Note: the PDK is modified. The flow below ran on ASAP7 with modified .lib files, in which the cells' delays, pin capacitances and power were randomly rescaled. The results are therefore not those of the original ASAP7. The other PDK files (.lef, .gds, wire RC) are unchanged.

## src/rtl/aes_unmask_if.sv

```systemverilog
// ---------------------------------------------------------------------------
// aes_unmask_if
// Bundles the command/data signals of the AES unmasking block.
//
// Handshake: init and next are single-cycle commands. They are taken only on
// a rising clock edge where ready=1; while ready=0 they are ignored and never
// queued. If both are high on an accepting edge, init wins and next is lost.
// result_valid rises on the same edge as ready and stays high until the next
// accepted command or reset.
//
// Signals:
//   init, next    command pulses (master -> slave)
//   key, keylen   mask key and schedule select, sampled with init
//   block         masked 128-bit block, sampled with next
//   result        unmasked block (slave -> master)
//   ready         slave idle and able to take a command
//   result_valid  result holds the unmasked value of the last next
//   dbg_state     current FSM state of the slave, for observation only
// ---------------------------------------------------------------------------
interface aes_unmask_if;
  logic         init;
  logic         next;
  logic [127:0] key;
  logic         keylen;
  logic [127:0] block;
  logic [127:0] result;
  logic         ready;
  logic         result_valid;
  logic [1:0]   dbg_state;

  modport master (
    output init, next, key, keylen, block,
    input  result, ready, result_valid, dbg_state
  );

  modport slave (
    input  init, next, key, keylen, block,
    output result, ready, result_valid, dbg_state
  );
endinterface

```

## src/rtl/aes_unmask.sv

```systemverilog
// ---------------------------------------------------------------------------
// aes_unmask
// Receiving-end counterpart of the AES masking block. Regenerates the keyed,
// rotating mask stream and strips it from a masked 128-bit block.
//
// For each block, with key state S, schedule length N and rotate amount R:
//   mask = XOR_{i=0..N-1} rotr^i(S)
// After each block the key state evolves to rotr^N(S) ^ key, so masker and
// unmasker stay aligned only when both see the same init/next sequence.
//
// Ports:
//   clk      clock
//   reset_n  synchronous active-low reset
//   bus      aes_unmask_if.slave (init/next/key/keylen/block in,
//            result/ready/result_valid/dbg_state out)
//
// Timing: init keeps ready low for 1 cycle; next keeps it low for N+1 cycles
// (N ROUND cycles plus one FINAL cycle).
// ---------------------------------------------------------------------------
module aes_unmask #(
  parameter int ROUNDS_SHORT = 10,
  parameter int ROUNDS_LONG  = 14,
  parameter int ROT_SHORT    = 19,
  parameter int ROT_LONG     = 22
) (
  input  logic        clk,
  input  logic        reset_n,
  aes_unmask_if.slave bus
);

  typedef enum logic [1:0] {
    IDLE  = 2'd0,
    INIT  = 2'd1,
    ROUND = 2'd2,
    FINAL = 2'd3
  } fsm_t;

  localparam logic [3:0] LAST_SHORT = 4'(ROUNDS_SHORT - 1);
  localparam logic [3:0] LAST_LONG  = 4'(ROUNDS_LONG - 1);

  fsm_t         fsm_q, fsm_d;
  logic [127:0] key_q, key_d;
  logic         keylen_q, keylen_d;
  logic [127:0] s_q, s_d;          // evolving key state
  logic [127:0] rk_q, rk_d;        // rotating round key within one block
  logic [127:0] state_q, state_d;  // working block, also the result
  logic [3:0]   ctr_q, ctr_d;
  logic         valid_q, valid_d;

  logic [127:0] rk_rot;
  logic [3:0]   ctr_last;

  // Both rotations are fixed wiring; keylen_q only picks which one is used.
  always_comb begin
    if (keylen_q) begin
      rk_rot   = {rk_q[ROT_LONG-1:0], rk_q[127:ROT_LONG]};
      ctr_last = LAST_LONG;
    end else begin
      rk_rot   = {rk_q[ROT_SHORT-1:0], rk_q[127:ROT_SHORT]};
      ctr_last = LAST_SHORT;
    end
  end

  // State register and datapath registers.
  always_ff @(posedge clk) begin
    if (!reset_n) begin
      fsm_q    <= IDLE;
      key_q    <= '0;
      keylen_q <= 1'b0;
      s_q      <= '0;
      rk_q     <= '0;
      state_q  <= '0;
      ctr_q    <= '0;
      valid_q  <= 1'b0;
    end else begin
      fsm_q    <= fsm_d;
      key_q    <= key_d;
      keylen_q <= keylen_d;
      s_q      <= s_d;
      rk_q     <= rk_d;
      state_q  <= state_d;
      ctr_q    <= ctr_d;
      valid_q  <= valid_d;
    end
  end

  // Next-state and datapath update logic.
  always_comb begin
    fsm_d    = fsm_q;
    key_d    = key_q;
    keylen_d = keylen_q;
    s_d      = s_q;
    rk_d     = rk_q;
    state_d  = state_q;
    ctr_d    = ctr_q;
    valid_d  = valid_q;

    case (fsm_q)
      IDLE: begin
        if (bus.init) begin
          // init wins over a simultaneous next; the next is dropped.
          key_d    = bus.key;
          keylen_d = bus.keylen;
          s_d      = bus.key;
          valid_d  = 1'b0;
          fsm_d    = INIT;
        end else if (bus.next) begin
          state_d = bus.block;
          rk_d    = s_q;
          ctr_d   = '0;
          valid_d = 1'b0;
          fsm_d   = ROUND;
        end
      end

      INIT: begin
        fsm_d = IDLE;
      end

      ROUND: begin
        state_d = state_q ^ rk_q;
        rk_d    = rk_rot;
        ctr_d   = ctr_q + 4'd1;
        if (ctr_q == ctr_last) begin
          fsm_d = FINAL;
        end
      end

      FINAL: begin
        // rk_q has been rotated N times from the starting key state here.
        s_d     = rk_q ^ key_q;
        valid_d = 1'b1;
        fsm_d   = IDLE;
      end

      default: begin
        fsm_d = IDLE;
      end
    endcase
  end

  assign bus.result       = state_q;
  assign bus.ready        = (fsm_q == IDLE);
  assign bus.result_valid = valid_q;
  assign bus.dbg_state    = fsm_q;

endmodule
```

## src/flat_wrapper.sv

```systemverilog
// flat-port wrapper written by rule: the top's interface ports become plain ports
module aes_unmask_flat 
#(
  parameter int ROUNDS_SHORT = 10,
  parameter int ROUNDS_LONG  = 14,
  parameter int ROT_SHORT    = 19,
  parameter int ROT_LONG     = 22
)
  (clk, reset_n, bus_init, bus_next, bus_key, bus_keylen, bus_block, bus_result, bus_ready, bus_result_valid, bus_dbg_state);
  aes_unmask_if bus_i ();
  input  logic clk;
  input  logic reset_n;
  input wire logic [$bits(bus_i.init)-1:0] bus_init;
  input wire logic [$bits(bus_i.next)-1:0] bus_next;
  input wire logic [$bits(bus_i.key)-1:0] bus_key;
  input wire logic [$bits(bus_i.keylen)-1:0] bus_keylen;
  input wire logic [$bits(bus_i.block)-1:0] bus_block;
  output wire logic [$bits(bus_i.result)-1:0] bus_result;
  output wire logic [$bits(bus_i.ready)-1:0] bus_ready;
  output wire logic [$bits(bus_i.result_valid)-1:0] bus_result_valid;
  output wire logic [$bits(bus_i.dbg_state)-1:0] bus_dbg_state;
  assign bus_i.init = bus_init;
  assign bus_i.next = bus_next;
  assign bus_i.key = bus_key;
  assign bus_i.keylen = bus_keylen;
  assign bus_i.block = bus_block;
  assign bus_result = bus_i.result;
  assign bus_ready = bus_i.ready;
  assign bus_result_valid = bus_i.result_valid;
  assign bus_dbg_state = bus_i.dbg_state;
  aes_unmask #(.ROUNDS_SHORT(ROUNDS_SHORT), .ROUNDS_LONG(ROUNDS_LONG), .ROT_SHORT(ROT_SHORT), .ROT_LONG(ROT_LONG)) u_core (.clk(clk), .reset_n(reset_n), .bus(bus_i));
endmodule
```

## config.mk

```make
export PLATFORM = asap7
export DESIGN_NAME = aes_unmask_flat
export DESIGN_NICKNAME = d
export VERILOG_FILES = /design/src/rtl/aes_unmask_if.sv /design/src/rtl/aes_unmask.sv /design/src/flat_wrapper.sv
export SDC_FILE = /design/constraint.sdc
export NUM_CORES = 1
export LEC_CHECK = 0
export BC_NLDM_LIB_FILES = /design/modified/asap7sc7p5t_AO_RVT_FF_nldm_211120.lib /design/modified/asap7sc7p5t_INVBUF_RVT_FF_nldm_220122.lib /design/modified/asap7sc7p5t_OA_RVT_FF_nldm_211120.lib /design/modified/asap7sc7p5t_SIMPLE_RVT_FF_nldm_211120.lib /design/modified/asap7sc7p5t_SEQ_RVT_FF_nldm_220123.lib
export BUFFER_PORTS_ARGS = -buffer_cell BUFx2_ASAP7_75t_R
export CAP_MARGIN = 5
export CORE_UTILIZATION = 49
export CORNER = BC
export DETAILED_ROUTE_END_ITERATION = 10
export GPL_TIMING_DRIVEN = 0
export HOLD_SLACK_MARGIN = 2.0
export PLACE_DENSITY = 0.82
export SKIP_LAST_GASP = 1
export SYNTH_ARGS = -nofsm -noshare
export SYNTH_HDL_FRONTEND = slang
export SYNTH_SLANG_ARGS = --single-unit
```

## constraint.sdc

```tcl
# times in ps, capacitances in fF
create_clock -name clk -period 560 [get_ports clk]
set_input_delay 112 -clock clk [delete_from_list [all_inputs] [get_ports clk]]
set_output_delay 112 -clock clk [all_outputs]
set_load 2 [all_outputs]
```

## asap7_excerpts/config.mk

```make
# Excerpt of asap7/config.mk
# The design's config.mk overrides what is set with ?=.
export DONT_USE_CELLS          = *x1p*_ASAP7* *xp*_ASAP7*
export DONT_USE_CELLS          += SDF* ICG*
export PLACE_DENSITY ?= 0.60
export MIN_ROUTING_LAYER       ?= M2
export MIN_CLK_ROUTING_LAYER   ?= M4
export MAX_ROUTING_LAYER       ?= M7
```

## asap7_excerpts/tech.lef

```lef
# Excerpt of asap7/lef/asap7_tech_1x_201209.lef
LAYER M1
  TYPE ROUTING ;
  DIRECTION VERTICAL ;
  PITCH 0.036 ;
  WIDTH 0.018 ;
END M1
LAYER M2
  TYPE ROUTING ;
  DIRECTION HORIZONTAL ;
  WIDTH 0.018 ;
  PITCH 0.045 0.036 ;
END M2
LAYER M3
  TYPE ROUTING ;
  DIRECTION VERTICAL ;
  PITCH 0.036 ;
  WIDTH 0.018 ;
END M3
LAYER M4
  TYPE ROUTING ;
  DIRECTION HORIZONTAL ;
  PITCH 0.048 ;
  WIDTH 0.024 ;
END M4
LAYER M5
  TYPE ROUTING ;
  DIRECTION VERTICAL ;
  PITCH 0.048 ;
  WIDTH 0.024 ;
END M5
LAYER M6
  TYPE ROUTING ;
  DIRECTION HORIZONTAL ;
  PITCH 0.064 ;
  WIDTH 0.032 ;
END M6
LAYER M7
  TYPE ROUTING ;
  DIRECTION VERTICAL ;
  PITCH 0.064 ;
  WIDTH 0.032 ;
  TYPE ROUTING ;
  DIRECTION VERTICAL ;
END M7
# Excerpt of asap7/lef/asap7sc7p5t_28_R_1x_220121a.lef
SITE asap7sc7p5t
  CLASS CORE ;
  SIZE 0.054 BY 0.270 ;
END asap7sc7p5t
```

## asap7_excerpts/setRC.tcl

```tcl
# Excerpt of asap7/setRC.tcl
# kohm/um and fF/um, for estimates until the routed wires are extracted.
set_layer_rc -layer M2 -resistance 4.62311E-02 -capacitance 1.84542E-01
set_layer_rc -layer M3 -resistance 3.63251E-02 -capacitance 1.53955E-01
set_layer_rc -layer M4 -resistance 2.03083E-02 -capacitance 1.89434E-01
set_layer_rc -layer M5 -resistance 1.93005E-02 -capacitance 1.71593E-01
set_layer_rc -layer M6 -resistance 1.18619E-02 -capacitance 1.76146E-01
set_layer_rc -layer M7 -resistance 1.25311E-02 -capacitance 1.47030E-01
set_wire_rc -signal -resistance 3.23151E-02 -capacitance 1.73323E-01
set_wire_rc -clock -resistance 5.13971E-02 -capacitance 1.44549E-01
```

## asap7_excerpts/modified/cells.lib

```liberty
/* modified .lib: these are not the original PDK's values */
/* An excerpt, not the whole library; the values are the modified ones that the flow read. Cells:
   for some kinds of gate, the type with the most instances after synthesis of run 1. It also covers
   part of the worst setup path after layout of run 1. Some of that path's arcs have their delay
   table, with only the index points near the path's slews and loads. Further tables are examples,
   with their first few index points only. Units and nominal conditions, the same in each file, are
   given once. Everything else is left out. */
/* /design/modified/asap7sc7p5t_AO_RVT_FF_nldm_211120.lib (modified) */
library (asap7sc7p5t_AO_RVT_FF_nldm_211120) {
  delay_model : table_lookup;
  capacitive_load_unit (1,ff);
  leakage_power_unit : "1pW";
  time_unit : "1ps";
  voltage_unit : "1V";
  input_threshold_pct_fall : 50;
  input_threshold_pct_rise : 50;
  nom_voltage : 0.77;
  output_threshold_pct_fall : 50;
  output_threshold_pct_rise : 50;
  slew_lower_threshold_pct_fall : 10;
  slew_lower_threshold_pct_rise : 10;
  slew_upper_threshold_pct_fall : 90;
  slew_upper_threshold_pct_rise : 90;
  lu_table_template (delay_template_7x7_x1) {
    variable_1 : input_net_transition;
    variable_2 : total_output_net_capacitance;
  }
  power_lut_template (power_template_7x7_x1) {
    variable_1 : input_transition_time;
    variable_2 : total_output_net_capacitance;
  }
  cell (AO32x1_ASAP7_75t_R) {
    area : 0.11664;
    leakage_power () {
      value : 90.7752;
    }
    pin (Y) {
      direction : output;
      function : "(A1 * A2 * A3) + (B1 * B2)";
      max_capacitance : 46.08;
      timing () {
        related_pin : "A1";
        timing_sense : positive_unate;
        timing_type : combinational;
        cell_rise (delay_template_7x7_x1) {
          index_1 ("5, 10, 20");
          index_2 ("0.72, 1.44");
          values ( \
            "15.3045, 17.747", \
            "16.5403, 18.9774", \
            "19.0248, 21.4577" \
          );
        }
      }
      internal_power () {
        related_pin : "B2";
        when : "(!A1 * !A2 * !A3 * B1)";
        rise_power (power_template_7x7_x1) {
          index_1 ("5, 10, 20");
          index_2 ("0.72, 1.44, 2.88");
          values ( \
            "0.141838, 0.146998, 0.152854", \
            "0.137802, 0.142601, 0.148412", \
            "0.133854, 0.135604, 0.142209" \
          );
        }
      }
    }
    pin (A1) {
      direction : input;
      capacitance : 0.522577;
    }
    pin (A2) {
      direction : input;
      capacitance : 0.441553;
    }
    pin (A3) {
      direction : input;
      capacitance : 0.486401;
    }
    pin (B1) {
      direction : input;
      capacitance : 0.456754;
    }
    pin (B2) {
      direction : input;
      capacitance : 0.416504;
    }
  }
}
/* /design/modified/asap7sc7p5t_INVBUF_RVT_FF_nldm_220122.lib (modified) */
library (asap7sc7p5t_INVBUF_RVT_FF_nldm_211120) {
  lu_table_template (delay_template_7x7_x1) {
    variable_1 : input_net_transition;
    variable_2 : total_output_net_capacitance;
  }
  cell (BUFx2_ASAP7_75t_R) {
    area : 0.0729;
    leakage_power () {
      value : 66.1037;
    }
    pin (Y) {
      direction : output;
      function : "A";
      max_capacitance : 92.16;
      timing () {
        related_pin : "A";
        timing_sense : positive_unate;
        timing_type : combinational;
        cell_rise (delay_template_7x7_x1) {
          index_1 ("10, 20, 40");
          index_2 ("1.44, 2.88, 5.76, 11.52");
          values ( \
            "13.3688, 15.5142, 19.3305, 26.546", \
            "15.9102, 18.0422, 21.8489, 29.0633", \
            "19.3605, 21.5611, 25.3804, 32.6636" \
          );
        }
      }
    }
    pin (A) {
      direction : input;
      capacitance : 0.68668;
    }
  }
  cell (BUFx6f_ASAP7_75t_R) {
    area : 0.1458;
    pin (Y) {
      direction : output;
      function : "A";
      max_capacitance : 184.32;
      timing () {
        related_pin : "A";
        timing_sense : positive_unate;
        timing_type : combinational;
        cell_fall (delay_template_7x7_x1) {
          index_1 ("20, 40, 80");
          index_2 ("5.76, 11.52");
          values ( \
            "16.8188, 19.3394", \
            "21.0087, 23.6462", \
            "26.908, 29.7445" \
          );
        }
      }
    }
    pin (A) {
      direction : input;
      capacitance : 1.58646;
    }
  }
  cell (INVx1_ASAP7_75t_R) {
    area : 0.04374;
    leakage_power () {
      value : 31.6377;
    }
    pin (Y) {
      direction : output;
      function : "!A";
      max_capacitance : 46.08;
      timing () {
        related_pin : "A";
        timing_sense : negative_unate;
        timing_type : combinational;
        cell_rise (delay_template_7x7_x1) {
          index_1 ("10, 20, 40");
          index_2 ("1.44, 2.88");
          values ( \
            "10.9655, 15.7353", \
            "14.4433, 20.0929", \
            "19.2327, 26.8009" \
          );
        }
      }
    }
    pin (A) {
      direction : input;
      capacitance : 0.827296;
    }
  }
}
/* /design/modified/asap7sc7p5t_OA_RVT_FF_nldm_211120.lib (modified) */
library (asap7sc7p5t_OA_RVT_FF_nldm_211120) {
  lu_table_template (delay_template_7x7_x1) {
    variable_1 : input_net_transition;
    variable_2 : total_output_net_capacitance;
  }
  cell (OA211x2_ASAP7_75t_R) {
    area : 0.11664;
    leakage_power () {
      value : 159.311;
    }
    pin (Y) {
      direction : output;
      function : "(A1 * B * C) + (A2 * B * C)";
      max_capacitance : 92.16;
      timing () {
        related_pin : "A1";
        timing_sense : positive_unate;
        timing_type : combinational;
        cell_rise (delay_template_7x7_x1) {
          index_1 ("5, 10");
          index_2 ("1.44, 2.88");
          values ( \
            "16.8423, 19.3518", \
            "18.0775, 20.5037" \
          );
        }
      }
    }
    pin (A1) {
      direction : input;
      capacitance : 0.573636;
    }
    pin (A2) {
      direction : input;
      capacitance : 0.604644;
    }
    pin (B) {
      direction : input;
      capacitance : 0.463238;
    }
    pin (C) {
      direction : input;
      capacitance : 0.474097;
    }
  }
}
/* /design/modified/asap7sc7p5t_SIMPLE_RVT_FF_nldm_211120.lib (modified) */
library (asap7sc7p5t_SIMPLE_RVT_FF_nldm_250407) {
  lu_table_template (delay_template_7x7) {
    variable_1 : input_net_transition;
    variable_2 : total_output_net_capacitance;
  }
  power_lut_template (power_template_7x7) {
    variable_1 : input_transition_time;
    variable_2 : total_output_net_capacitance;
  }
  cell (AND2x2_ASAP7_75t_R) {
    area : 0.08748;
    cell_leakage_power : 134.343;
    leakage_power () {
      value : 134.343;
    }
    pin (Y) {
      direction : output;
      function : "(A * B)";
      max_capacitance : 92.16;
      timing () {
        related_pin : "A";
        timing_sense : positive_unate;
        timing_type : combinational;
        cell_rise (delay_template_7x7) {
          index_1 ("5, 10, 20");
          index_2 ("1.44, 2.88, 5.76");
          values ( \
            "16.5656, 19.4021, 24.2951", \
            "17.6713, 20.5051, 25.3917", \
            "19.6446, 22.4934, 27.3945" \
          );
        }
      }
    }
    pin (A) {
      direction : input;
      capacitance : 0.542906;
    }
    pin (B) {
      direction : input;
      capacitance : 0.553931;
    }
  }
  cell (NAND2x1_ASAP7_75t_R) {
    area : 0.08748;
    cell_leakage_power : 80.3251;
    leakage_power () {
      value : 80.3251;
    }
    pin (Y) {
      direction : output;
      function : "(!A) + (!B)";
      max_capacitance : 46.08;
      timing () {
        related_pin : "A";
        timing_sense : negative_unate;
        timing_type : combinational;
        cell_rise (delay_template_7x7) {
          index_1 ("5, 10");
          index_2 ("0.72, 1.44");
          values ( \
            "9.30593, 11.7086", \
            "11.2728, 13.6898" \
          );
        }
      }
    }
    pin (A) {
      direction : input;
      capacitance : 1.24083;
    }
    pin (B) {
      direction : input;
      capacitance : 1.24263;
    }
  }
  cell (NOR2x1_ASAP7_75t_R) {
    area : 0.08748;
    cell_leakage_power : 60.5522;
    leakage_power () {
      value : 60.5522;
    }
    pin (Y) {
      direction : output;
      function : "(!A * !B)";
      max_capacitance : 46.08;
      timing () {
        related_pin : "A";
        timing_sense : negative_unate;
        timing_type : combinational;
        cell_rise (delay_template_7x7) {
          index_1 ("5, 10, 20");
          index_2 ("0.72, 1.44");
          values ( \
            "11.3263, 14.4797", \
            "13.3608, 16.6148", \
            "15.9818, 19.8615" \
          );
        }
      }
    }
    pin (A) {
      direction : input;
      capacitance : 1.38359;
    }
    pin (B) {
      direction : input;
      capacitance : 1.40232;
    }
  }
  cell (OR3x1_ASAP7_75t_R) {
    area : 0.08748;
    cell_leakage_power : 98.289;
    leakage_power () {
      value : 98.289;
    }
    pin (Y) {
      direction : output;
      function : "(A) + (B) + (C)";
      max_capacitance : 46.08;
      timing () {
        related_pin : "A";
        timing_sense : positive_unate;
        timing_type : combinational;
        cell_rise (delay_template_7x7) {
          index_1 ("5, 10, 20");
          index_2 ("0.72, 1.44");
          values ( \
            "13.8799, 16.7719", \
            "15.8352, 18.7308", \
            "18.5059, 21.4433" \
          );
        }
      }
    }
    pin (A) {
      direction : input;
      capacitance : 0.764823;
    }
    pin (B) {
      direction : input;
      capacitance : 0.717429;
    }
    pin (C) {
      direction : input;
      capacitance : 0.756134;
    }
  }
  cell (XOR2x2_ASAP7_75t_R) {
    area : 0.16038;
    cell_leakage_power : 209.768;
    leakage_power () {
      value : 209.768;
    }
    pin (Y) {
      direction : output;
      function : "(A * !B) + (!A * B)";
      max_capacitance : 92.16;
      timing () {
        related_pin : "A";
        timing_sense : non_unate;
        timing_type : combinational;
        cell_rise (delay_template_7x7) {
          index_1 ("5, 10, 20");
          index_2 ("1.44, 2.88");
          values ( \
            "37.084, 41.2344", \
            "39.4396, 43.5966", \
            "43.5364, 47.6969" \
          );
        }
      }
      internal_power () {
        related_pin : "B";
        rise_power (power_template_7x7) {
          index_1 ("5, 10");
          index_2 ("1.44, 2.88");
          values ( \
            "1.4571, 1.47232", \
            "1.4433, 1.46159" \
          );
        }
      }
    }
    pin (A) {
      direction : input;
      capacitance : 1.12528;
    }
    pin (B) {
      direction : input;
      capacitance : 1.22237;
    }
  }
}
/* /design/modified/asap7sc7p5t_SEQ_RVT_FF_nldm_220123.lib (modified) */
library (asap7sc7p5t_SEQ_RVT_FF_nldm_220123) {
  lu_table_template (delay_template_7x7) {
    variable_1 : input_net_transition;
    variable_2 : total_output_net_capacitance;
  }
  power_lut_template (passive_power_template_7x1) {
    variable_1 : input_transition_time;
  }
  cell (DFFHQNx1_ASAP7_75t_R) {
    area : 0.2916;
    leakage_power () {
      value : 220.019;
    }
    pin (QN) {
      direction : output;
      function : "IQN";
      max_capacitance : 46.08;
      timing () {
        related_pin : "CLK";
        timing_sense : non_unate;
        timing_type : rising_edge;
        cell_fall (delay_template_7x7) {
          index_1 ("5, 10, 20");
          index_2 ("2.88, 5.76");
          values ( \
            "61.5169, 74.6297", \
            "63.7806, 76.8919", \
            "67.7913, 80.9069" \
          );
        }
      }
    }
    pin (CLK) {
      direction : input;
      capacitance : 0.553331;
      internal_power () {
        when : "(!D * !QN)";
        fall_power (passive_power_template_7x1) {
          index_1 ("5, 10, 20");
          values ( \
            "1.43068, 1.41913, 1.40885" \
          );
        }
      }
    }
    pin (D) {
      direction : input;
      capacitance : 0.658631;
    }
    ff (IQN,IQNN) {
      clocked_on : "CLK";
      next_state : "!D";
    }
  }
}
```

The following results are with the modified .lib, not the original.
The excerpt's cells in the synthesized netlist of run 1
{"cell_type": "DFFHQNx1", "n": 520, "area_um2": 151.632}
{"cell_type": "INVx1", "n": 279, "area_um2": 12.203}
{"cell_type": "AO32x1", "n": 267, "area_um2": 31.143}
{"cell_type": "BUFx2", "n": 217, "area_um2": 15.819}
{"cell_type": "AND2x2", "n": 134, "area_um2": 11.722}
{"cell_type": "OA211x2", "n": 132, "area_um2": 15.396}
{"cell_type": "NAND2x1", "n": 130, "area_um2": 11.372}
{"cell_type": "OR3x1", "n": 130, "area_um2": 11.372}
{"cell_type": "XOR2x2", "n": 128, "area_um2": 20.529}
{"cell_type": "NOR2x1", "n": 118, "area_um2": 10.323}
{"cell_type": "BUFx6f", "n": 1, "area_um2": 0.146}
{"cell_type": "other types (18)", "n": 571, "area_um2": 76.735}
{"cell_type": "all cells", "n": 2627, "area_um2": 368.393}

Cell delays on the worst setup path of the routed design of run 1
Extracted parasitics: loads include the wires, and delays are computed at the effective capacitance, not at the whole load.
{"block": "layout_path_start", "kind": "reg2out", "launch_clk_at_ps": 72.2}
{"cell_type": "DFFHQNx1", "pins": "CLK->QN", "edges": "rise->fall", "input_wire_delay_ps": 0.0, "in_slew_ps": 14.8, "load_fF": 3.92, "cell_delay_ps": 70.3, "out_arrival_ps": 142.5}
{"cell_type": "BUFx6f", "pins": "A->Y", "edges": "fall->fall", "input_wire_delay_ps": 0.2, "in_slew_ps": 45.4, "load_fF": 10.85, "cell_delay_ps": 23.3, "out_arrival_ps": 166.0}
{"cell_type": "INVx1", "pins": "A->Y", "edges": "fall->rise", "input_wire_delay_ps": 2.1, "in_slew_ps": 15.5, "load_fF": 2.31, "cell_delay_ps": 16.0, "out_arrival_ps": 184.1}
{"cell_type": "BUFx2", "pins": "A->Y", "edges": "rise->rise", "input_wire_delay_ps": 0.2, "in_slew_ps": 22.1, "load_fF": 9.73, "cell_delay_ps": 26.3, "out_arrival_ps": 210.7}
{"cell_type": "BUFx2", "pins": "A->Y", "edges": "rise->rise", "input_wire_delay_ps": 2.3, "in_slew_ps": 32.2, "load_fF": 8.42, "cell_delay_ps": 26.8, "out_arrival_ps": 239.8}
{"cell_type": "BUFx2", "pins": "A->Y", "edges": "rise->rise", "input_wire_delay_ps": 0.6, "in_slew_ps": 27.7, "load_fF": 2.47, "cell_delay_ps": 18.7, "out_arrival_ps": 259.0}
{"block": "layout_capture", "t_arrival_ps": 259.3, "required_time_ps": 448.0, "path_slack_ps": 188.7}

The following results are with the modified .lib, not the original.
==> results of run 1 <==
-- cells by family (layout without fill, tap and decap cells) --
group                     Yosys count  in the layout  synth area share
AOI/OAI and AO/OA                 920            920             0.320
buffers and inverters             536            972            0.0882
and+or+nand+nor                   522            522             0.124
DFF                               520            520             0.412
xor gates and xnor gates          129            129            0.0562
-- power by group through the flow --
stage / Sequential [uW] / Combinational [uW] / Clock [uW]
floorplan: 3280 / 779 / 0
global placement: 3320 / 965 / 0
detailed placement: 3320 / 971 / 0
CTS: 3230 / 974 / 1380
global route: 3230 / 1010 / 1410
finish: 3230 / 980 / 1380
-- metrics by stage --
step / power [uW] / worst slack [ps] / hold slack, ps
final: 5580 / 189 / 45.3
after global placement: 4280 / 251 / 61.2
after CTS: 5580 / 190 / 41.7
after detailed placement: 4290 / 251 / 60.4
after global routing: 5650 / 180 / 40.6
after floorplan: 4060 / 274 / 58.5
-- final cells by class --
cell class	count	area, um2	area share
plain buffers	257	20.3	0.0489
flip-flops and latches	520	152	0.366
clock buffers	37	9.56	0.0231
well taps	253	7.38	0.0178
inverters	279	12.2	0.0294
clock inverters	8	0.612	0.00148
multi-input cells	1571	184	0.445
repair buffers	391	28.5	0.0688
-- final timing paths --
kind,to,start,slack [ps],depth (start not counted)
min reg2reg,u_core.rk_q[94]$_SDFFE_PN0P_,u_core.s_q[94]$_SDFFE_PN0P_,60,2
max reg2reg,u_core.bus.result[87]$_SDFFE_PN0P_,u_core.bus.dbg_state[1]$_SDFFE_PN0P_,287,8
max,bus_dbg_state[0],u_core.bus.dbg_state[0]$_SDFFE_PN0P_,189,5
min,u_core.s_q[28]$_SDFFE_PN0P_,bus_key[28],45,2
-- sequential cells by signal (all words and copies together) (netlist names) --
register	count
u_core.ctr_q	4
u_core.rk_q	128
u_core.bus.result_valid	1
u_core.s_q	128
u_core.bus.result	128
u_core.keylen_q	1
u_core.key_q	128
u_core.bus.dbg_state	2
-- layout by cell type (no fill, tap or decap), types with 2 or more instances in the layout --
| master | count |
|---|---|
| OAI22x1 | 128 |
| AND3x2 | 2 |
| BUFx12f | 5 |
| INVx2 | 2 |
| OA211x2 | 132 |
| AND2x2 | 134 |
| AOI211x1 | 128 |
| BUFx2 | 612 |
| BUFx8 | 9 |
| INVx3 | 3 |
| XOR2x2 | 128 |
| INVx1 | 279 |
| NOR2x1 | 118 |
| OR3x1 | 130 |
| AO21x1 | 144 |
| INVx4 | 2 |
| AND3x1 | 4 |
| NAND2x1 | 130 |
| BUFx16f | 24 |
| AO32x1 | 267 |
| AO221x1 | 117 |
| DFFHQNx1 | 520 |
| BUFx3 | 33 |
-- worst register-to-register path, stage delays in order, from the launching register on --
cell      delay (ps)
DFFHQNx1          56
BUFx3             23
INVx1             30
AND2x2            29
BUFx2             23
BUFx3             28
BUFx3             37
OAI22x1           15
AO32x1            19
-- metal layers --
layer  share of wire  GRT usage  vias to the layer above  wire (um)
M1                 -          -                    10400          -
M2              0.35      0.312                    15300       3520
M3              0.47      0.267                     2414       4810
M4              0.14     0.0426                      330       1380
M5             0.043     0.0339                       12        433
M6           0.00020          0                        2          2
M7                 0          0                        -          0
==> results.toml, run 1 <==
[run_status]
status = "finished, final reports clean"

[clocking]
hold_buffers = 0
cts_setup_buffers = 0
clkTransAtPathRegs_ps = 19
cts_tree = "built"
cts_buffers = 25
cts-resized-gates = 0
htreeDepth = 1
clock_latency_ps = 75
cts_root_buf = "BUFx8"
cts.sinks = 520
cts.path.max_buffers = 3

[pwr]
peakVddDrop_mv = 7.51
power.density_mw_per_mm2 = 13500
power_frac_seq = 0.578
p_int_uw = 4520
combPwrFrac = 0.176
p_leak_uw = 0.299
clockPowerShare = 0.246
swShare = 0.190
switchingPower_uw = 1060

[setup_path]
cp.arrival_ps = 259
crit_buf_inv = 5
worst_path_most_repeated_cell = "BUFx2"
critical_path.max_stage_delay_ps = 70
cp-start-kind = "flip-flop"
slowest_stage = "DFFHQNx1"
worstPathMaxFanout = 10
crit_path_end_kind = "primary output"
path_cells = "BUFx6f -> INVx1 -> BUFx2 -> BUFx2 -> BUFx2"
crit_family = "buffers and inverters"
path_class = "reg -> out"
required_ps = 448

[flow_run]
maxCapViolCount = 0

[layout]
antennaDiodeCount = 0
final_cells = 3316
area_growth_pct = 12.5
utilization = 0.555
fin_nets = 3306
drive_gt1_frac = 0.357
design_area_um2 = 414
fillCellCount = 3725

[yosys]
syn_avg_cell_area_um2 = 0.140
synth_common_cells = "DFFHQNx1 (520), INVx1 (279), AO32x1 (267)"
ys_warn_count = 1
netlist_instances = 2627
syn-cell-area_um2 = 368
yosys_register_bits = 520
synth_top_cell_by_area = "DFFHQNx1"
synthTopCellsByArea = "DFFHQNx1 (41%), AO32x1 (8.5%), AOI211x1 (6.1%)"
synth_ff_type = "DFFHQNx1"
synth_top_area_share = 0.412
synth.distinct_cells = 29
async_reset_ff_frac = 0
seq_area_frac_synth = 0.412
yosysMostFrequentCell = "DFFHQNx1"
synth_nets = 2888

[placed_design]
dp_cells = 3271
placed_cell_area_um2 = 404
numPortBuffers = 391
dp_hpwl_um = 7420
gp_congestion = 0.615

[timing]
rsz0062_at_grt = "false"
fin_crit_ps = 371
drv_slew = 0
finalSetupTns_ps = 0
setup_viol = 0
worst_pin_slew_ps = 82.0
slew_headroom = 0.744
timing.fmax_ghz = 2.69
hold_viol = 0
clock_skew_ps = 9.27
finalCritPeriodShare = 0.663

[grt]
grt_overflow_total = 0
grt_max_degree = 28
grt_usage = 0.134
grt_pass1_vias = 24900
grt_pass1_wl_um = 14600

[routing]
vias = 28500
wirelength_um = 10100
first_pass_iters = 5
first_iter_violations = 1150
routedWlPerCell_um = 3.06
viasPerCell = 8.59
drc_errors = 0
antenna_left = 0

[floorplan]
core_area_um2 = 747
die_w_um = 29.4
pin_count = 393
die_y_um = 29.4
dieArea_um2 = 865
start_util = 0.493
rows = 101

[worst_hold_path]
worstHoldPathType = "in -> reg"
No activity file was read; power rests on OpenSTA's default activity.
==> run 2: changes to the inputs <==
--- a/config.mk
+++ b/config.mk
@@ -5,6 +5,7 @@
 export SDC_FILE = /design/constraint.sdc
 export NUM_CORES = 1
 export LEC_CHECK = 0
+export ABC_AREA = 1
 export BC_NLDM_LIB_FILES = /design/modified/asap7sc7p5t_AO_RVT_FF_nldm_211120.lib /design/modified/asap7sc7p5t_INVBUF_RVT_FF_nldm_220122.lib /design/modified/asap7sc7p5t_OA_RVT_FF_nldm_211120.lib /design/modified/asap7sc7p5t_SIMPLE_RVT_FF_nldm_211120.lib /design/modified/asap7sc7p5t_SEQ_RVT_FF_nldm_220123.lib
 export BUFFER_PORTS_ARGS = -buffer_cell BUFx2_ASAP7_75t_R
 export CAP_MARGIN = 5
@@ -13,7 +14,7 @@
 export DETAILED_ROUTE_END_ITERATION = 10
 export GPL_TIMING_DRIVEN = 0
 export HOLD_SLACK_MARGIN = 2.0
-export PLACE_DENSITY = 0.82
+export PLACE_DENSITY = 0.81
 export SKIP_LAST_GASP = 1
 export SYNTH_ARGS = -nofsm -noshare
 export SYNTH_HDL_FRONTEND = slang
==> constraint.sdc (replaced) <==
# times in ps, capacitances in fF
create_clock -name clk -period 350 [get_ports clk]
set_input_delay 70 -clock clk [delete_from_list [all_inputs] [get_ports clk]]
set_output_delay 70 -clock clk [all_outputs]
set_load 2 [all_outputs]
The following results are with the modified .lib, not the original.
==> run 2 against run 1 <==
Against the previous run: cell area increased by 37%; non-clock buffer count increased by 222; via count increased by 37%; largest cell class unchanged; die area increased by 35%; worst hold slack got worse by 40 ps; global-route usage increased by 0.39 points; core utilization decreased by 0.69 points; largest power group unchanged; flip-flop and latch count unchanged; count of clock-buffer cells in the layout decreased by 4; power increased by 61%; synthesized cell count increased by 54%; final cell count increased by 48%.
==> results.toml, run 2 <==
[routing]
wirelength_um = 13800
m4_length_um = 1620
drc_errors = 0
m3_length_um = 6720
routedWlPerCell_um = 2.82
route.layer.m2.wl_um = 5070
first_iter_violations = 545
vias = 38900
viasPerCell = 7.94
first_pass_iters = 5
antenna_left = 0

[timing]
timing.fmax_ghz = 2.98
setup_viol = 0
finalCritPeriodShare = 0.958
rsz0062_at_grt = "false"
clock_skew_ps = 9.17
fin_crit_ps = 335
holdWs_ps = 5.24
finalSetupTns_ps = 0
worst_pin_slew_ps = 77.1
hold_viol = 0
slew_headroom = 0.759
drv_slew = 0

[setup_path]
worstPathMaxFanout = 10
worst_r2r_endpoint = "u_core.bus.result[74]$_SDFFE_PN0P_"
slowest_stage = "DFFHQNx1"
ff2ff_setup_slack_ps = 100
required_ps = 280
path_cells = "INVx3 -> BUFx2 -> BUFx2 -> BUFx2"
worst_path_most_repeated_cell = "BUFx2"
cp.arrival_ps = 265
crit_path_end_kind = "primary output"
regToRegStartpoint = "u_core.bus.dbg_state[1]$_SDFFE_PN0P_"
cp-start-kind = "flip-flop"
critical_path.max_stage_delay_ps = 71
reg2reg_depth = 7
path_class = "reg -> out"

[worst_hold_path]
worstHoldPathType = "in -> reg"
holdPathEnd = "u_core.bus.result[20]$_SDFFE_PN0P_"
min_from = "bus_block[20]"
holdPathStages = 4

[layout]
mostFrequentLayoutCell = "AOI21x1"
multi_input_area_um2 = 311
drive_gt1_frac = 0.258
seq_area_um2 = 152
antennaDiodeCount = 0
area_growth_pct = 11.4
fillCellCount = 5358
utilization = 0.548
final_cell_mix = "AOI21x1 (907), NAND2x1 (820), BUFx2 (779)"
fin_nets = 4846

[floorplan]
die_y_um = 34.2
pin_count = 393
die_w_um = 34.2
core_area_mm2 = 0.00103
start_util = 0.492
rows = 119
dieArea_mm2 = 0.00117

[yosys]
async_reset_ff_frac = 0
synth_top_area_share = 0.298
synth_ff_type = "DFFHQNx1"
syn-cell-area_um2 = 509
synth_nets = 4295
synthTopCellsByArea = "DFFHQNx1 (30%), AOI21x1 (21%), NAND2x1 (14%)"
synth.distinct_cells = 25
yosys_register_bits = 520
synth_xor_area_frac = 0
seq_area_frac_synth = 0.298
synthAdderAreaFrac = 0
synth_top_cell_by_area = "DFFHQNx1"
yosysMostFrequentCell = "AOI21x1"
synth_compound_area_frac = 0.446
netlist_instances = 4034
yosys.area_share.simple = 0.165
synth_comb_area_leader = "compound AO/OA/AOI/OAI gates"
ys_warn_count = 1
synth_common_cells = "AOI21x1 (907), NAND2x1 (820), DFFHQNx1 (520)"
syn_avg_cell_area_um2 = 0.126

[pwr]
p_leak_uw = 0.385
power.density_mw_per_mm2 = 15900
peakVddDrop_mv = 7.29

[clocking]
htreeDepth = 1
cts.path.max_buffers = 3
clock_latency_ps = 76
cts_tree = "built"
cts_buffers = 26
cts-resized-gates = 0
cts_root_buf = "BUFx8"
clkTransAtPathRegs_ps = 21
cts.sinks = 520

[grt]
grt_pass1_vias = 35200
grt_pass1_wl_um = 20400
grt_overflow_total = 0
grt_max_degree = 30
grt_usage = 0.138

[run_status]
status = "finished, final reports clean"

[flow_run]
maxCapViolCount = 0

[placed_design]
numPortBuffers = 391
gp_congestion = 0.618
dp_hpwl_um = 11000
==> run 2: worst max-delay path: cells and delay by family (launching register included) <==
| kind | cells | cell delay (ps) |
|---|---|---|
| DFF | 1 | 71 |
| buffers and inverters | 4 | 113 |
==> run 2: stage by stage <==
stage	std cells	setup slack (ps)	total power, uW	instance area (um2)
floorplan	4034	131	6400	509
global placement	4723	88.1	6750	546
detailed placement	4723	87.0	6770	546
CTS	4894	12.6	8990	566
global route	4903	8.03	9110	567
finish	4903	14.8	8990	567
==> run 2: area by class of cell <==
cell class,instances,area share
Clock inverter,15,0.00327
Multi-Input combinational cell,2770,0.548
Buffer,347,0.0507
Inverter,397,0.0308
Tap cell,298,0.0153
Sequential cell,520,0.267
Timing Repair Buffer,523,0.0672
Clock buffer,33,0.0168
==> run 2: cells by family after synthesis <==
| group | count (synthesis) |
|---|---|
| compound gates | 1813 |
| buf+inv | 744 |
| flops | 520 |
| simple gates | 957 |
==> run 2: layer usage <==
layer  global-route usage  up-vias  share of wire
M5                 0.0273        8          0.031
M7                      0        -        0.00029
M1                      -    14700              -
M6                      0        8              0
M3                  0.279     2438           0.49
M2                  0.326    21500           0.37
M4                 0.0383      302           0.12
==> run 2: how the worst max path moves through the flow <==
stage	slack, ps	from	cells past startpoint	end
after CTS	13	u_core.bus.dbg_state[1]$_SDFFE_PN0P_	4	bus_dbg_state[1]
after floorplan	131	u_core.bus.dbg_state[1]$_SDFFE_PN0P_	3	bus_dbg_state[1]
after global routing	8	u_core.bus.dbg_state[1]$_SDFFE_PN0P_	4	bus_dbg_state[1]
final	15	u_core.bus.dbg_state[1]$_SDFFE_PN0P_	4	bus_dbg_state[1]
after global placement	88	reset_n	5	u_core.bus.result[53]$_SDFFE_PN0P_
after detailed placement	87	reset_n	5	u_core.bus.result[53]$_SDFFE_PN0P_
==> run 2: timing repair <==
item | in CTS | in global routing
endpoints found under the setup margin | 0 | 0
setup buffers | 0 | 0
hold endpoints to repair | 197 | 9
hold buffers | 123 | 9
==> run 2: report_power, final <==
part	switching, uW	internal (uW)	total, uW
Combinational	983	785	1770
Clock	928	1390	2320
Sequential	139	4770	4910
==> run 3: changes to the inputs <==
--- a/config.mk
+++ b/config.mk
@@ -5,7 +5,6 @@
 export SDC_FILE = /design/constraint.sdc
 export NUM_CORES = 1
 export LEC_CHECK = 0
-export ABC_AREA = 1
 export BC_NLDM_LIB_FILES = /design/modified/asap7sc7p5t_AO_RVT_FF_nldm_211120.lib /design/modified/asap7sc7p5t_INVBUF_RVT_FF_nldm_220122.lib /design/modified/asap7sc7p5t_OA_RVT_FF_nldm_211120.lib /design/modified/asap7sc7p5t_SIMPLE_RVT_FF_nldm_211120.lib /design/modified/asap7sc7p5t_SEQ_RVT_FF_nldm_220123.lib
 export BUFFER_PORTS_ARGS = -buffer_cell BUFx2_ASAP7_75t_R
 export CAP_MARGIN = 5
@@ -14,8 +13,9 @@
 export DETAILED_ROUTE_END_ITERATION = 10
 export GPL_TIMING_DRIVEN = 0
 export HOLD_SLACK_MARGIN = 2.0
-export PLACE_DENSITY = 0.81
+export PLACE_DENSITY = 0.82
 export SKIP_LAST_GASP = 1
+export SLEW_MARGIN = 25
 export SYNTH_ARGS = -nofsm -noshare
 export SYNTH_HDL_FRONTEND = slang
 export SYNTH_SLANG_ARGS = --single-unit
The following results are with the modified .lib, not the original.
==> run 3 against run 2 <==
Against the previous run: worst hold slack lost 1.1 ps; die area decreased by 26%; core utilization increased by 1.1 points; non-clock buffer count down 179; via count is 26% lower; worst setup slack better by 6.0 ps; sequential power grew 5.1%.
==> results.toml, run 3 (same netlist as run 1, synthesis figures left out) <==
[layout]
final_cells = 3359
area_growth_pct = 13.4
final_cell_mix = "BUFx2 (655), DFFHQNx1 (520), INVx1 (279)"
seq_area_um2 = 152
drive_gt1_frac = 0.366
fillCellCount = 3723
mostFrequentLayoutCell = "BUFx2"
fin_nets = 3349
utilization = 0.559
antennaDiodeCount = 0
multi_input_area_um2 = 184

[placed_design]
dp_hpwl_um = 7420
gp_congestion = 0.615
numPortBuffers = 391
dp_cells = 3271

[clocking]
cts.sinks = 520
clock_latency_ps = 75
cts-resized-gates = 0
cts_root_buf = "BUFx8"
clkTransAtPathRegs_ps = 17
cts.path.max_buffers = 3
htreeDepth = 1
cts_buffers = 25
cts_tree = "built"

[routing]
wirelength_um = 10200
drc_errors = 0
routedWlPerCell_um = 3.03
first_iter_violations = 1215
viasPerCell = 8.59
first_pass_iters = 6
antenna_left = 0
vias = 28900

[setup_path]
ff2ff_setup_slack_ps = 75
required_ps = 280
path_cells = "BUFx6f -> INVx1 -> BUFx2 -> BUFx2 -> BUFx2"
crit_buf_inv = 5
critical_path.max_stage_delay_ps = 70
path_class = "reg -> out"
cp.arrival_ps = 259
cp-start-kind = "flip-flop"
slowest_stage = "DFFHQNx1"
crit_family = "buffers and inverters"
crit_path_end_kind = "primary output"
worstPathMaxFanout = 10
worst_path_most_repeated_cell = "BUFx2"

[timing]
finalCritPeriodShare = 0.941
drv_slew = 0
fin_crit_ps = 329
timing.fmax_ghz = 3.04
rsz0062_at_grt = "false"
clock_skew_ps = 8.65
setup_viol = 0
finalSetupTns_ps = 0
slew_headroom = 0.743
hold_viol = 0
worst_pin_slew_ps = 82.3

[pwr]
clockPowerShare = 0.246
combPwrFrac = 0.177
power.density_mw_per_mm2 = 21400
p_leak_uw = 0.300
switchingPower_uw = 1700
power_uw = 8950
peakVddDrop_mv = 12.0
swShare = 0.190
power_frac_seq = 0.577
p_int_uw = 7250

[run_status]
status = "finished, final reports clean"

[floorplan]
pin_count = 393
dieArea_um2 = 865
rows = 101
start_util = 0.493
die_y_um = 29.4
core_area_um2 = 747
die_w_um = 29.4

[worst_hold_path]
worstHoldPathType = "in -> reg"

[grt]
grt_usage = 0.134
grt_pass1_vias = 25000
grt_pass1_wl_um = 14600
grt_overflow_total = 0
grt_max_degree = 28

[flow_run]
maxCapViolCount = 0
## run 3: changes by cell type in the layout (fill, tap and decap cells not counted), sizes merged, moves of 132 or more
cell	before	now
AND2	3	135
OA211	0	132
NAND2	821	130
AO32	0	267
BUF	903	728
OAI21	346	1
AOI21	907	0
## run 3: layout make-up
class / instances / area share
Clock inverter: 8 / 0.00147
Inverter: 279 / 0.0292
Buffer: 257 / 0.0486
Timing Repair Buffer: 434 / 0.0758
Multi-Input combinational cell: 1571 / 0.441
Clock buffer: 37 / 0.0229
Sequential cell: 520 / 0.363
Tap cell: 253 / 0.0177
## run 3: what timing repair did
item,in CTS,in global routing
setup buffers,0,0
hold endpoints to repair,16,33
hold buffers,15,28
## run 3: metal layers
metal  part of all wire  vias to the layer above  wire (um)  GRT usage
M1                    -                    10500          -          -
M2                 0.35                    15600       3550      0.313
M3                 0.48                     2460       4850      0.268
M4                 0.13                      329       1360     0.0415
M5                0.040                       10        403     0.0337
M6              0.00039                        2          4          0
M7                    0                        -          0          0
## run 3: power by group through the flow
| stage | clock [uW] | combinational (uW) | sequential (uW) |
|---|---|---|---|
| after floorplan | 0 | 1250 | 5250 |
| after detailed placement | 0 | 1550 | 5310 |
| after global routing | 2260 | 1630 | 5160 |
| after global placement | 0 | 1540 | 5310 |
| after CTS | 2200 | 1560 | 5170 |
| final | 2200 | 1590 | 5160 |
## run 3: through the flow
stage / worst slack [ps] / hold slack (ps) / cell area, um2
after global placement: 78.1 / 61.2 / 404
after floorplan: 106 / 58.5 / 368
after detailed placement: 76.2 / 60.4 / 404
after CTS: 22.3 / 2.12 / 416
after global routing: 12.4 / 2.02 / 418
final: 20.7 / 4.18 / 418
## run 3: worst paths after layout
path	start	end	depth (start not counted)
worst max-delay path	u_core.bus.dbg_state[0]$_SDFFE_PN0P_	bus_dbg_state[0]	5
worst min-delay path	bus_key[58]	u_core.s_q[58]$_SDFFE_PN0P_	2
worst max register to register	u_core.bus.dbg_state[1]$_SDFFE_PN0P_	u_core.bus.result[87]$_SDFFE_PN0P_	8
worst min register to register	u_core.s_q[94]$_SDFFE_PN0P_	u_core.rk_q[94]$_SDFFE_PN0P_	2
